===== config.mk =====
export PLATFORM = asap7
export DESIGN_NAME = matrix_result_streamer
export DESIGN_NICKNAME = d
export VERILOG_FILES = /design/src/rtl/matmul_pkg.sv /design/src/rtl/matrix_result_streamer.sv
export SDC_FILE = /design/constraint.sdc
export NUM_CORES = 1
export LEC_CHECK = 0
export BUFFER_PORTS_ARGS = -buffer_cell BUFx2_ASAP7_75t_R
export CORE_ASPECT_RATIO = 1.1
export CORE_MARGIN = 2
export CORE_UTILIZATION = 57
export CORNER = BC
export CTS_BUF_LIST = BUFx2_ASAP7_75t_R
export DETAILED_ROUTE_END_ITERATION = 8
export PLACE_DENSITY = 0.93
export SETUP_SLACK_MARGIN = 30.0
export SYNTH_ARGS = -nofsm -noshare
export SYNTH_HDL_FRONTEND = slang
export SYNTH_SLANG_ARGS = --single-unit

===== constraint.sdc =====
# times in ps, capacitances in fF
create_clock -name clk -period 275 [get_ports clk]
set_clock_uncertainty 20 [all_clocks]
set_input_delay 55 -clock clk [delete_from_list [all_inputs] [get_ports clk]]
set_output_delay 55 -clock clk [all_outputs]
set_load 0.5 [all_outputs]

===== src/rtl/matmul_pkg.sv =====
// Shared constants, state encoding and index helper for the 3x3 matrix multiplier blocks.
// The row-major helper is also used by the operand loader.
package matmul_pkg;

   localparam int ELEM_COUNT = 9;
   localparam int IDX_W      = 4;
   localparam logic [IDX_W-1:0] LAST_IDX = 4'd8;

   typedef enum logic {
      IDLE,
      SEND
   } state_t;

   // Flat row-major element index for a (row, col) position in a 3x3 matrix.
   function automatic logic [IDX_W-1:0] rc_to_idx(input int row, input int col);
      return IDX_W'(row * 3 + col);
   endfunction

endpackage


===== src/rtl/matrix_result_streamer.sv =====
// Snapshots the nine multiplier result words on start and streams them row-major
// over a valid/ready interface, one word per handshake, with all outputs registered.
module matrix_result_streamer
   import matmul_pkg::*;
#(
   parameter int DATA_W = 16
) (
   input  logic              clk,
   input  logic              reset,
   input  logic              start,
   input  logic [DATA_W-1:0] R00,
   input  logic [DATA_W-1:0] R01,
   input  logic [DATA_W-1:0] R02,
   input  logic [DATA_W-1:0] R10,
   input  logic [DATA_W-1:0] R11,
   input  logic [DATA_W-1:0] R12,
   input  logic [DATA_W-1:0] R20,
   input  logic [DATA_W-1:0] R21,
   input  logic [DATA_W-1:0] R22,
   output logic [DATA_W-1:0] out_data,
   output logic              out_valid,
   input  logic              out_ready,
   output logic [IDX_W-1:0]  out_index,
   output logic              out_last,
   output logic              busy,
   output logic              done,
   output logic              overrun
);

   logic [DATA_W-1:0] r_grid   [3][3];
   logic [DATA_W-1:0] r_flat   [ELEM_COUNT];
   logic [DATA_W-1:0] snap_reg [ELEM_COUNT];

   state_t            state_reg;
   logic [IDX_W-1:0]  idx_reg;
   logic [IDX_W-1:0]  idx_next;
   logic [DATA_W-1:0] out_data_reg;
   logic              out_valid_reg;
   logic              out_last_reg;
   logic              busy_reg;
   logic              done_reg;
   logic              overrun_reg;
   logic              capture;

   assign r_grid[0][0] = R00;
   assign r_grid[0][1] = R01;
   assign r_grid[0][2] = R02;
   assign r_grid[1][0] = R10;
   assign r_grid[1][1] = R11;
   assign r_grid[1][2] = R12;
   assign r_grid[2][0] = R20;
   assign r_grid[2][1] = R21;
   assign r_grid[2][2] = R22;

   // Flatten the result grid into stream order.
   for (genvar gi = 0; gi < 3; gi++) begin : g_row
      for (genvar gj = 0; gj < 3; gj++) begin : g_col
         assign r_flat[rc_to_idx(gi, gj)] = r_grid[gi][gj];
      end
   end

   assign capture  = (state_reg == IDLE) && start;
   assign idx_next = idx_reg + 4'd1;

   always_ff @(posedge clk) begin
      if (reset) begin
         for (int i = 0; i < ELEM_COUNT; i++) snap_reg[i] <= '0;
      end else if (capture) begin
         for (int i = 0; i < ELEM_COUNT; i++) snap_reg[i] <= r_flat[i];
      end
   end

   always_ff @(posedge clk) begin
      if (reset) begin
         state_reg     <= IDLE;
         idx_reg       <= '0;
         out_data_reg  <= '0;
         out_valid_reg <= 1'b0;
         out_last_reg  <= 1'b0;
         busy_reg      <= 1'b0;
         done_reg      <= 1'b0;
         overrun_reg   <= 1'b0;
      end else begin
         done_reg <= 1'b0;
         case (state_reg)
            IDLE: begin
               if (start) begin
                  // First word comes straight from the inputs; the snapshot fills on the same edge.
                  state_reg     <= SEND;
                  idx_reg       <= '0;
                  out_data_reg  <= r_flat[0];
                  out_valid_reg <= 1'b1;
                  out_last_reg  <= 1'b0;
                  busy_reg      <= 1'b1;
                  overrun_reg   <= 1'b0;
               end
            end
            SEND: begin
               if (start) overrun_reg <= 1'b1;
               if (idx_reg > LAST_IDX) begin
                  state_reg     <= IDLE;
                  idx_reg       <= '0;
                  out_data_reg  <= '0;
                  out_valid_reg <= 1'b0;
                  out_last_reg  <= 1'b0;
                  busy_reg      <= 1'b0;
               end else if (out_ready) begin
                  if (idx_reg == LAST_IDX) begin
                     state_reg     <= IDLE;
                     idx_reg       <= '0;
                     out_data_reg  <= '0;
                     out_valid_reg <= 1'b0;
                     out_last_reg  <= 1'b0;
                     busy_reg      <= 1'b0;
                     done_reg      <= 1'b1;
                  end else begin
                     idx_reg      <= idx_next;
                     out_data_reg <= snap_reg[idx_next];
                     out_last_reg <= (idx_next == LAST_IDX);
                  end
               end
            end
            default: state_reg <= IDLE;
         endcase
      end
   end

   assign out_data  = out_data_reg;
   assign out_valid = out_valid_reg;
   assign out_index = idx_reg;
   assign out_last  = out_last_reg;
   assign busy      = busy_reg;
   assign done      = done_reg;
   assign overrun   = overrun_reg;

endmodule

== After elaboration in Yosys (flattened, before gate mapping) ==
Memories as Yosys holds them, arrays and structs flattened.
Index checks and enable logic that the tools add are counted.

* Bits in writable memories: 144
* Logic and storage cells: 73
* Memories kept: 1
* Bits in registers: 25

{| class="wikitable"
|+ Memory list
! memory !! words !! bits a word !! rd ports !! clocked after Yosys merged registers in !! wr ports !! RTL line !! text
|-
| snap_reg || 9 || 16 || 1 || 0 || 9 || matrix_result_streamer.sv:32 || <nowiki>logic [DATA_W-1:0] snap_reg [ELEM_COUNT];</nowiki>
|}

* $add $sub $neg: 1
* Bitwise gates (word level): 11
* Equality and inequality tests: 6
* Multiplexer cells: 41
* Reductions and logical operators: 5
* Magnitude comparators: 1

{| class="wikitable"
|+ Operator list
! operator !! number
|-
| $mux 16 || 13
|-
| $pmux 16 s2 || 1
|-
| $mux 1 || 18
|-
| $mux 4 || 4
|-
| $or 1x1->1 || 9
|-
| $eq 4x4->1 const B || 2
|-
| $pmux 1 s2 || 4
|-
| $pmux 4 s2 || 1
|-
| $add 4x1->4 const B || 1
|-
| $gt 4x4->1 const B || 1
|-
| $ne 2x2->1 const B || 2
|-
| $reduce_and 2->1 || 2
|-
| $reduce_or 4->1 || 1
|-
| $ne 3x1->1 const B || 1
|-
| $ne 3x2->1 const B || 1
|-
| $reduce_and 3->1 || 1
|-
| $not 1->1 || 2
|-
| $logic_and 1x1->1 || 1
|}

== Logic depth before layout (Yosys ltp) ==
Gate-level depths: netlist of the first run.

* Depth in word-level cells: 6
* Mapped depth: 7
* Depth with buffers taken out: 5

== Least setup slack after synthesis of the first run ==
No wires, ideal clock.

* Path kind: reg2reg
* Start point: register idx_reg[0], in the netlist out_index[0]
* End point: register idx_reg[3], in the netlist out_index[3]
* Setup time: 14.9 ps
* Data arrival time: 169.2 ps
* Path slack: 70.9 ps
* Clock period less this slack: 204.1 ps
* Stages on the path, launching flop included: 8
* Data required time: 240.1 ps
* Cells stage by stage: DFFHQNx1 > BUFx6f > AND3x1 > OAI21x1 > OAI21x1 > BUFx6f > AO32x1 > AND2x4

* Cells in the longest elaborated chain, start to end: 5

{| class="wikitable"
|+ RTL lines
! item !! RTL line !! text
|-
| start, declared || matrix_result_streamer.sv:35 || <nowiki>logic [IDX_W-1:0] idx_reg;</nowiki>
|-
| start signal, assigned || matrix_result_streamer.sv:117 || <nowiki>idx_reg <= idx_next;</nowiki>
|-
| $add 4x1->4 or $eq 4x4->1 (tied branches) || matrix_result_streamer.sv:63, matrix_result_streamer.sv:108 ||
|-
| $mux 4 || matrix_result_streamer.sv:108 || <nowiki>if (idx_reg == LAST_IDX) begin</nowiki>
|-
| $mux 4 || matrix_result_streamer.sv:107 || <nowiki>end else if (out_ready) begin</nowiki>
|-
| $mux 4 || matrix_result_streamer.sv:100 || <nowiki>if (idx_reg > LAST_IDX) begin</nowiki>
|-
| $pmux 4 s2 || matrix_result_streamer.sv:85 || <nowiki>case (state_reg)</nowiki>
|}

Parallel ways exist; a longest one is shown, timed or not. The select of a mux whose other input is x is not followed.
A chain may end at the register's enable or synchronous reset.

== Worst setup path after layout of the first run ==
* Start point: register idx_reg[1], in the netlist out_index[1]
* End point: register out_data_reg[3], in the netlist out_data[3]

* Cells in the longest elaborated chain, start to end: 6

{| class="wikitable"
|+ RTL lines
! item !! RTL line !! text
|-
| $add 4x1->4 || matrix_result_streamer.sv:63 || <nowiki>assign idx_next = idx_reg + 4'd1;</nowiki>
|-
| $mem_v2 9x16 || n/a ||
|-
| $mux 16 || matrix_result_streamer.sv:108 ||
|-
| $mux 16 || matrix_result_streamer.sv:107 ||
|-
| $mux 16 || matrix_result_streamer.sv:100 ||
|-
| $pmux 16 s2 || matrix_result_streamer.sv:85 ||
|-
| end signal, assigned || matrix_result_streamer.sv:91 || <nowiki>out_data_reg <= r_flat[0];</nowiki>
|-
| end signal, assigned || matrix_result_streamer.sv:118 || <nowiki>out_data_reg <= snap_reg[idx_next];</nowiki>
|-
| end, declared || matrix_result_streamer.sv:37 || <nowiki>logic [DATA_W-1:0] out_data_reg;</nowiki>
|}

Parallel ways exist; a longest one is shown, timed or not. The select of a mux whose other input is x is not followed.

==> impl_metrics.csv, run 1 <==
group,metric,value,unit
drt,via_count,11300,
power,power_density,13200,nW/um2
power,p_clk_share,25.8,%
clocking,clock-sinks,168,
clocking,clkSlewWorstSetupHoldPaths,40,ps
critical_path,crit_type,"reg -> reg",
critical_path,worstSetupStartpointType,"register",
critical_path,r2r_start,"out_index[1]",
drt,post-route-drc-count,0,
drt,viasPerCell,7.60,
placed_design,io_buffers,172,
critical_path,r2r-end,"out_data[3]",
sta,relSlewSlack,62.7,%
drt,drt_iter0_markers,335,
placed_design,pre_cts_ws,42.7,ps
global_routing,grt_max_degree,92,
sta,setup_tns,0,ps
die,initial_core_util,58.4,%
critical_path,cp_max_fo,48,
flow_run,maxCapViolCount,0,
clocking,cts_buffer_depth,2,
power,p_int,1.40,mW
synth,postSynthAreaPerCell,0.129,um2
placed_design,place_hpwl,2060,um
min_path,hold_depth,4,
synth,yosysUniqueCellTypes,26,
clocking,clock_tree.root_cell,"BUFx2",
synth,syn_nets,999,
global_routing,grt_overflow,0,
sta,setup_viol,0,
die,die_h,18.6,um
drt,dr.pass1.iters,4,
power,p_comb_share,22.4,%
synth,async_flop_share,0,%
synth,yosys_warnings,8,
synth,netlist_area,110,um2
die,die_x,17.3,um
die,rows,53,
critical_path,crit_required,310,ps
drt,drtAntennaViolNets,0,
sta,finalHoldViolCount,0,
sta,worstMarginPinSlew,119,ps
drt,wl,4040,um
die,core_area,189,um2
synth,synth_top_area_share,44.5,%
power,irDropWorstVdd,0.00522,V
finish,drive_above_1_share,52.2,%
power,sw_frac_of_total,31.3,%
drt,wire_per_inst,2.71,um
finish,diodes,0,
critical_path,arrival,282,ps
sta,min_period,247,ps
synth,synth_ff_type,"DFFHQNx1",
min_path,hold_path_end,"snap_reg[8][1]",
power,p_sw,0.637,mW
critical_path,rr_worst_depth,7,
critical_path,r2r_slack,28,ps
finish,largest_reg_flops,144,
die,boundaryPins,173,
clocking,cts_tree,"done",
clocking,htree_levels,4,
sta,rsz0062_at_grt,"true",
power,power.leakage,90.1,nW
sta,slew_viol_final,0,
global_routing,grtUsageTotal,12.4,%
synth,ys_seq_area_share,44.5,%
clocking,cts_buffers,17,
global_routing,grt_pass1_wl,5080,um
sta,setup_ws,27.7,ps
sta,fmax,4040,MHz
die,dieArea,320,um2
min_path,hold_path_class,"in -> reg",
synth,synth_top_area_cell,"DFFHQNx1",
global_routing,grt_pass1_vias,9456,
synth,syn_inst,851,
sta,period_share,89.9,%
synth,synth.area.top_cells,"DFFHQNx1 45%, AO22x1 17%, INVx1 7.2%",
critical_path,crit_path_end_kind,"register",
power,power_frac_seq,51.7,%
finish,area_growth,39.9,%
synth,synth-seq-cells,168,
placed_design,gp_congestion,0.589,
min_path,min_from,"R22[1]",
clocking,clk_latency,68,ps
run_status,status,"complete, no violations",
finish,finalNetCount,1522,
## critical path, cell delays in order (launching register included)
cell and delay [ps]:
DFFHQNx2 54, BUFx3 22, BUFx6f 26, OR2x2 22
OA211x2 26, OR4x1 29, OA21x2 17, AOI21x1 9
## per-layer routing
layer	up-vias	track usage [%]	wire [um]
M1	3974	-	-
M2	5590	23.8	1070
M3	1467	25.6	1970
M4	291	5.20	676
M5	14	5.75	298
M6	10	0.0378	4
M7	-	0.266	22
## cells by family (layout without fill, tap and decap cells)
kind of cell	after synthesis	count (layout)	share of synthesized area [%]
buffers and inverters	252	788	12.2
flip-flops	168	168	44.5
AND/OR/NAND/NOR	141	141	11.9
AO/OA/AOI/OAI	290	290	31.4
## through the flow
step	total power, mW	cells	cell area, um2	utilization (%)	hold WS (ps)
final	2.04	1493	154	81.7	2.30
after CTS	1.93	1346	143	75.8	-20.1
after global placement	1.38	1078	122	64.8	25.2
after floorplan	1.30	851	110	-	24.0
after detailed placement	1.38	1078	122	64.8	25.4
after global routing	2.06	1493	154	81.7	-0.747
## synth_stat cells (all sizes together), types with 18 or more instances
cell / number
AO22: 144
BUF: 71
OA21: 28
AO21: 48
AND3: 43
AND2: 28
DFFHQN: 168
AOI21: 18
OR2: 26
OA211: 27
INV: 181
## repair_timing
item                       in CTS  in global routing
hold endpoints to repair      151                117
gates resized for setup        11                 12
setup buffers                   8                  6
pin swaps                       0                  1
gates cloned                    2                  1
hold buffers                  226                140
setup endpoints to repair       5                 23
## power by group through the flow
stage	clock [mW]	combinational, mW	sequential, mW
after detailed placement	0	0.303	1.08
final	0.526	0.457	1.05
after global routing	0.536	0.467	1.05
after floorplan	0	0.229	1.07
after CTS	0.502	0.380	1.05
after global placement	0	0.300	1.08
## how the worst max path moves through the flow
stage / from / endpoint / cells past startpoint / slack (ps)
after floorplan: out_index[0] / out_index[3] / 7 / 71
after global placement: out_index[1] / out_data[13] / 6 / 44
after detailed placement: out_index[1] / out_data[13] / 6 / 43
after CTS: out_index[1] / out_data[13] / 7 / 28
after global routing: out_index[0] / out_index[0] / 4 / 26
final: out_index[1] / out_data[3] / 7 / 28
## cells in the final DEF, fill, tap and decap left out, drive strengths merged
| cell | count |
|---|---|
| OR4 | 10 |
| AO22 | 144 |
| AND3 | 43 |
| INV | 195 |
| OA211 | 27 |
| NOR2 | 4 |
| BUF | 592 |
| OA21 | 28 |
| AO32 | 1 |
| AO21 | 48 |
| AND5 | 1 |
| CKINVDC | 1 |
| DFFHQN | 168 |
| OR2 | 26 |
| AND2 | 28 |
| OR3 | 7 |
| OAI21 | 8 |
| AO221 | 16 |
| OR5 | 16 |
| NAND2 | 6 |
| AOI21 | 18 |
## area by class of cell
class                   instances  area [um2]
clock buffers                  17        1.24
fillers                       644        34.5
multi-input cells             431        47.8
well taps                     106        3.09
repair buffers                575        43.2
inverters                     181        8.00
clock inverters                15        1.65
flip-flops and latches        168        49.0
No activity file was read; power rests on OpenSTA's default activity.
==> inputs of run 2 (changes only) <==
- CORE_MARGIN: 2 -> 3
==> impl_metrics.csv, run 2 (synthesis results as in run 1) <==
group,metric,value,unit
global_routing,grt_overflow,0,
power,power_density,13300,nW/um2
sta,setup_tns,0,ps
power,p_sw,0.637,mW
sta,setup_ws,24.1,ps
sta,slew_viol_final,0,
sta,finalHoldViolCount,0,
global_routing,grt_pass1_wl,5430,um
critical_path,crit_slowest_cell,"DFFHQNx2",
finish,diodes,0,
sta,worstMarginPinSlew,112,ps
finish,final_common_cell,"BUFx2",
placed_design,dp.cells,1081,
die,boundaryPins,173,
die,initial_core_util,58.4,%
critical_path,crit_type,"reg -> reg",
clocking,clock_tree.root_cell,"BUFx2",
drt,drt_iter0_markers,460,
global_routing,grt_max_degree,59,
finish,final_core_util,81.1,%
drt,drtAntennaViolNets,0,
power,p_int,1.40,mW
finish,area_growth,38.9,%
finish,drive_above_1_share,51.4,%
run_status,status,"complete, no violations",
finish,multiInputGateArea,47.8,um2
drt,via_count,11400,
power,p_clk_share,25.8,%
power,p_comb_share,22.4,%
critical_path,r2r_start,"out_index[1]",
placed_design,io_buffers,172,
power,power_frac_seq,51.8,%
sta,period_share,91.2,%
clocking,clkSlewWorstSetupHoldPaths,38,ps
finish,largest_reg_flops,144,
finish,finalInstanceArea,153,um2
critical_path,arrival,286,ps
power,power.leakage,89.2,nW
drt,wire_per_inst,2.92,um
die,die_x,19.3,um
placed_design,place_hpwl,2330,um
finish,final_cells,1472,
clocking,cts_tree,"done",
finish,mostFrequentLayoutCells,"531 x BUFx2, 179 x INVx1, 166 x DFFHQNx1",
critical_path,worstSetupStartpointType,"register",
die,die_h,20.6,um
sta,relSlewSlack,65.1,%
clocking,htree_levels,4,
critical_path,r2r_slack,24,ps
drt,wl,4300,um
clocking,cts_buffers,17,
critical_path,crit_path_end_kind,"register",
placed_design,pre_cts_ws,39.2,ps
sta,rsz0062_at_grt,"true",
die,dieArea,396,um2
critical_path,crit_required,310,ps
power,irDropWorstVdd,0.00437,V
flow_run,maxCapViolCount,0,
finish,finalNetCount,1501,
clocking,cts_buffer_depth,2,
drt,viasPerCell,7.78,
min_path,hold_path_class,"in -> reg",
critical_path,critPathLaunch,"out_index[1]",
drt,dr.pass1.iters,4,
placed_design,placed_cell_area,123,um2
sta,fmax,3990,MHz
die,rows,53,
power,sw_frac_of_total,31.3,%
drt,post-route-drc-count,0,
critical_path,cp_max_fo,58,
finish,fill_cells,624,
placed_design,gp_congestion,0.613,
finish,regArea,49.0,um2
die,core_area,189,um2
critical_path,cpPeakStageDelay,52,ps
clocking,clock-sinks,168,
global_routing,grtUsageTotal,10.9,%
critical_path,worstPathCellList,"BUFx4, OR2x2, OA211x2, OR4x1, OA21x2, AOI21x1",
sta,min_period,251,ps
min_path,min_from,"R20[7]",
global_routing,grt_pass1_vias,9713,
clocking,clk_latency,69,ps
sta,setup_viol,0,
==> run 2: changes by cell type in the layout (fill, tap and decap cells not counted), sizes merged <==
cell     delta
BUF        -23
INV         +1
CKINVDC     +1
==> run 2: power by group through the flow <==
stage          sequential [mW]  clock, mW  combinational (mW)
5_1_grt                   1.05      0.539               0.465
6_report                  1.05      0.524               0.455
4_1_cts                   1.05      0.504               0.388
3_3_place_gp              1.08          0               0.305
2_1_floorplan             1.07          0               0.229
3_5_place_dp              1.08          0               0.309
==> run 2: final cells by class <==
| type | instances | area share, % |
|---|---|---|
| Clock inverter | 15 | 1.24 |
| Tap cell | 106 | 2.02 |
| Sequential cell | 168 | 32.0 |
| Timing Repair Buffer | 552 | 27.2 |
| Inverter | 181 | 5.27 |
| Multi-Input combinational cell | 431 | 31.2 |
| Timing Repair inverter | 2 | 0.114 |
| Clock buffer | 17 | 0.810 |
==> run 2: final timing paths <==
kind                     to  cells after the start
max            out_data[12]                      6
min          snap_reg[6][7]                      4
max reg2reg    out_data[12]                      6
min reg2reg  snap_reg[7][6]                      2
==> run 2: per-stage QoR <==
stage          total power [mW]  hold WS, ps
5_1_grt                    2.06        -1.37
3_5_place_dp               1.39         25.0
2_1_floorplan              1.30         24.0
3_3_place_gp               1.39         25.4
4_1_cts                    1.94        -20.6
6_report                   2.03         1.29
==> run 2: worst max-delay path: cells and delay by family (launching register included) <==
kind / cells / cell delay, ps
flops: 1 / 52
simple gates: 2 / 56
buf+inv: 1 / 37
compound gates: 3 / 53
==> run 2: metal layers <==
layer / track usage, % / vias to the layer above / wire (um)
M3: 20.8 / 1468 / 2040
M6: 0 / 4 / 11
M2: 20.1 / 5720 / 1100
M5: 7.30 / 16 / 385
M4: 5.65 / 306 / 757
M7: 0 / - / 7
M1: - / 3932 / -
==> run 2: repair_timing <==
| action | CTS | global route |
|---|---|---|
| pin swaps | 0 | 1 |
| setup endpoints to repair | 4 | 15 |
| resized for setup | 10 | 12 |
| endpoints found under the hold margin | 149 | 90 |
| hold buffers | 226 | 118 |
| gates cloned | 4 | 1 |
| setup buffers | 9 | 1 |
==> inputs of run 3 (changes only) <==
- BUFFER_PORTS_ARGS: -buffer_cell BUFx2_ASAP7_75t_R -> unset
- CAP_MARGIN: unset -> 20
- DONT_BUFFER_PORTS: unset -> 1
- PLACE_DENSITY: 0.93 -> 0.85
==> impl_metrics.csv, run 3 (synthesis results as in run 1) <==
group,metric,value,unit
finish,largest_reg_flops,144,
power,sw_frac_of_total,30.6,%
finish,final_cells,1360,
power,p_clk_share,26.2,%
critical_path,rr_worst_depth,5,
global_routing,grtUsageTotal,8.91,%
drt,drtAntennaViolNets,0,
sta,setup_ws,-0.731,ps
power,p_sw,0.604,mW
die,core_area,189,um2
flow_run,maxCapViolCount,0,
finish,area_growth,30.8,%
drt,via_count,10000,
power,p_int,1.37,mW
critical_path,worstSetupStartpointType,"register",
die,dieArea,396,um2
global_routing,grt_max_degree,109,
power,power_frac_seq,53.2,%
global_routing,grt_pass1_wl,4410,um
min_path,hold_path_class,"in -> reg",
min_path,min_from,"R20[2]",
clocking,clk_latency,66,ps
placed_design,dp.cells,904,
drt,viasPerCell,7.35,
min_path,hold_path_end,"snap_reg[6][2]",
die,initial_core_util,58.4,%
global_routing,grt_pass1_vias,7861,
run_status,status,"complete, but fails checks",
power,power.leakage,83.5,nW
drt,post-route-drc-count,0,
critical_path,cp_max_fo,108,
placed_design,pre_cts_ws,34.3,ps
drt,drt_iter0_markers,410,
placed_design,io_buffers,0,
power,irDropWorstVdd,0.00482,V
sta,min_period,276,ps
sta,rsz0062_at_grt,"true",
sta,setup_viol,1,
power,power_density,13700,nW/um2
drt,dr_wl_m4,521,um
clocking,cts_buffer_depth,2,
drt,dr.pass1.iters,4,
drt,wl_m2,1090,um
critical_path,r2r_slack,-0.7,ps
finish,final_common_cell,"BUFx2",
clocking,cts_buffers,17,
critical_path,r2r-end,"snap_reg[4][4]",
placed_design,gp_congestion,0.595,
sta,holdWs,-18.6,ps
placed_design,place_hpwl,2130,um
critical_path,crit_required,312,ps
clocking,htree_levels,4,
critical_path,crit_type,"reg -> reg",
clocking,clock-sinks,168,
critical_path,crit_path_end_kind,"register",
sta,slew_viol_final,0,
power,total_power,1.97,mW
finish,mostFrequentLayoutCells,"436 x BUFx2, 179 x INVx1, 166 x DFFHQNx1",
clocking,cts_tree,"done",
sta,relSlewSlack,24.9,%
die,boundaryPins,173,
min_path,hold_depth,2,
global_routing,grt_overflow,0,
sta,fmax,3630,MHz
critical_path,r2r_start,"state_reg",
power,p_comb_share,20.6,%
drt,wire_per_inst,2.63,um
die,die_x,19.3,um
finish,drive_above_1_share,47.0,%
finish,diodes,0,
clocking,clock_tree.root_cell,"BUFx2",
drt,m3_length,1670,um
sta,period_share,100,%
die,rows,53,
run_status,failed_checks,"hold timing, setup timing",
drt,wl,3580,um
critical_path,arrival,312,ps
sta,finalHoldViolCount,60,
finish,finalNetCount,1389,
clocking,clkSlewWorstSetupHoldPaths,37,ps
die,die_h,20.6,um
sta,worstMarginPinSlew,240,ps
run 3: critical path, cell delays in order, from the launching register on:
cell and delay (ps):
DFFHQNx2 55, NAND2x2 20, AND2x2 21, BUFx6f 17, AO22x1 44, BUFx2 16
run 3: repair_timing:
action,in CTS,in global routing
hold endpoints to repair,168,160
cloned,1,1
setup buffers,2,3
hold buffers,190,227
resized for setup,6,5
pin swaps,0,1
setup endpoints to repair,1,12
run 3: routing by layer:
layer	track usage [%]	up-vias
M1	-	3708
M5	5.71	4
M6	0	0
M3	15.2	979
M2	18.1	5135
M4	5.23	175
M7	0	-
run 3: area by class of cell:
| type | count | area [um2] |
|---|---|---|
| Clock buffer | 17 | 1.24 |
| Clock inverter | 15 | 2.10 |
| Fill cell | 736 | 44.5 |
| Inverter | 181 | 7.96 |
| Multi-Input combinational cell | 431 | 47.7 |
| Sequential cell | 168 | 49.0 |
| Tap cell | 106 | 3.09 |
| Timing Repair Buffer | 442 | 32.9 |
run 3: stage by stage:
step | hold slack, ps | utilization, % | TNS (ps) | area (um2)
after detailed placement | 25.3 | 58.0 | 0 | 109
after global placement | 25.4 | 58.0 | 0 | 109
after CTS | -32.4 | 67.4 | 0 | 127
after global routing | -23.1 | 76.4 | 0 | 144
final | -18.6 | 76.4 | -0.731 | 144
after floorplan | 24.0 | - | 0 | 110
run 3: power by group through the flow:
stage          combinational (mW)  sequential (mW)  clock (mW)
6_report                    0.407             1.05       0.517
5_1_grt                     0.421             1.05       0.533
4_1_cts                     0.312             1.05       0.506
3_5_place_dp                0.239             1.08           0
3_3_place_gp                0.236             1.08           0
2_1_floorplan               0.229             1.07           0
run 3: how the worst max path moves through the flow:
stage	from	endpoint	slack, ps	depth (start not counted)
6_report	state_reg	snap_reg[4][4]	-0.7	5
5_1_grt	state_reg	snap_reg[8][12]	16	5
4_1_cts	out_index[0]	out_index[0]	33	3
3_5_place_dp	out_index[1]	out_index[3]	34	6
3_3_place_gp	out_index[1]	out_index[3]	36	6
2_1_floorplan	out_index[0]	out_index[3]	71	7
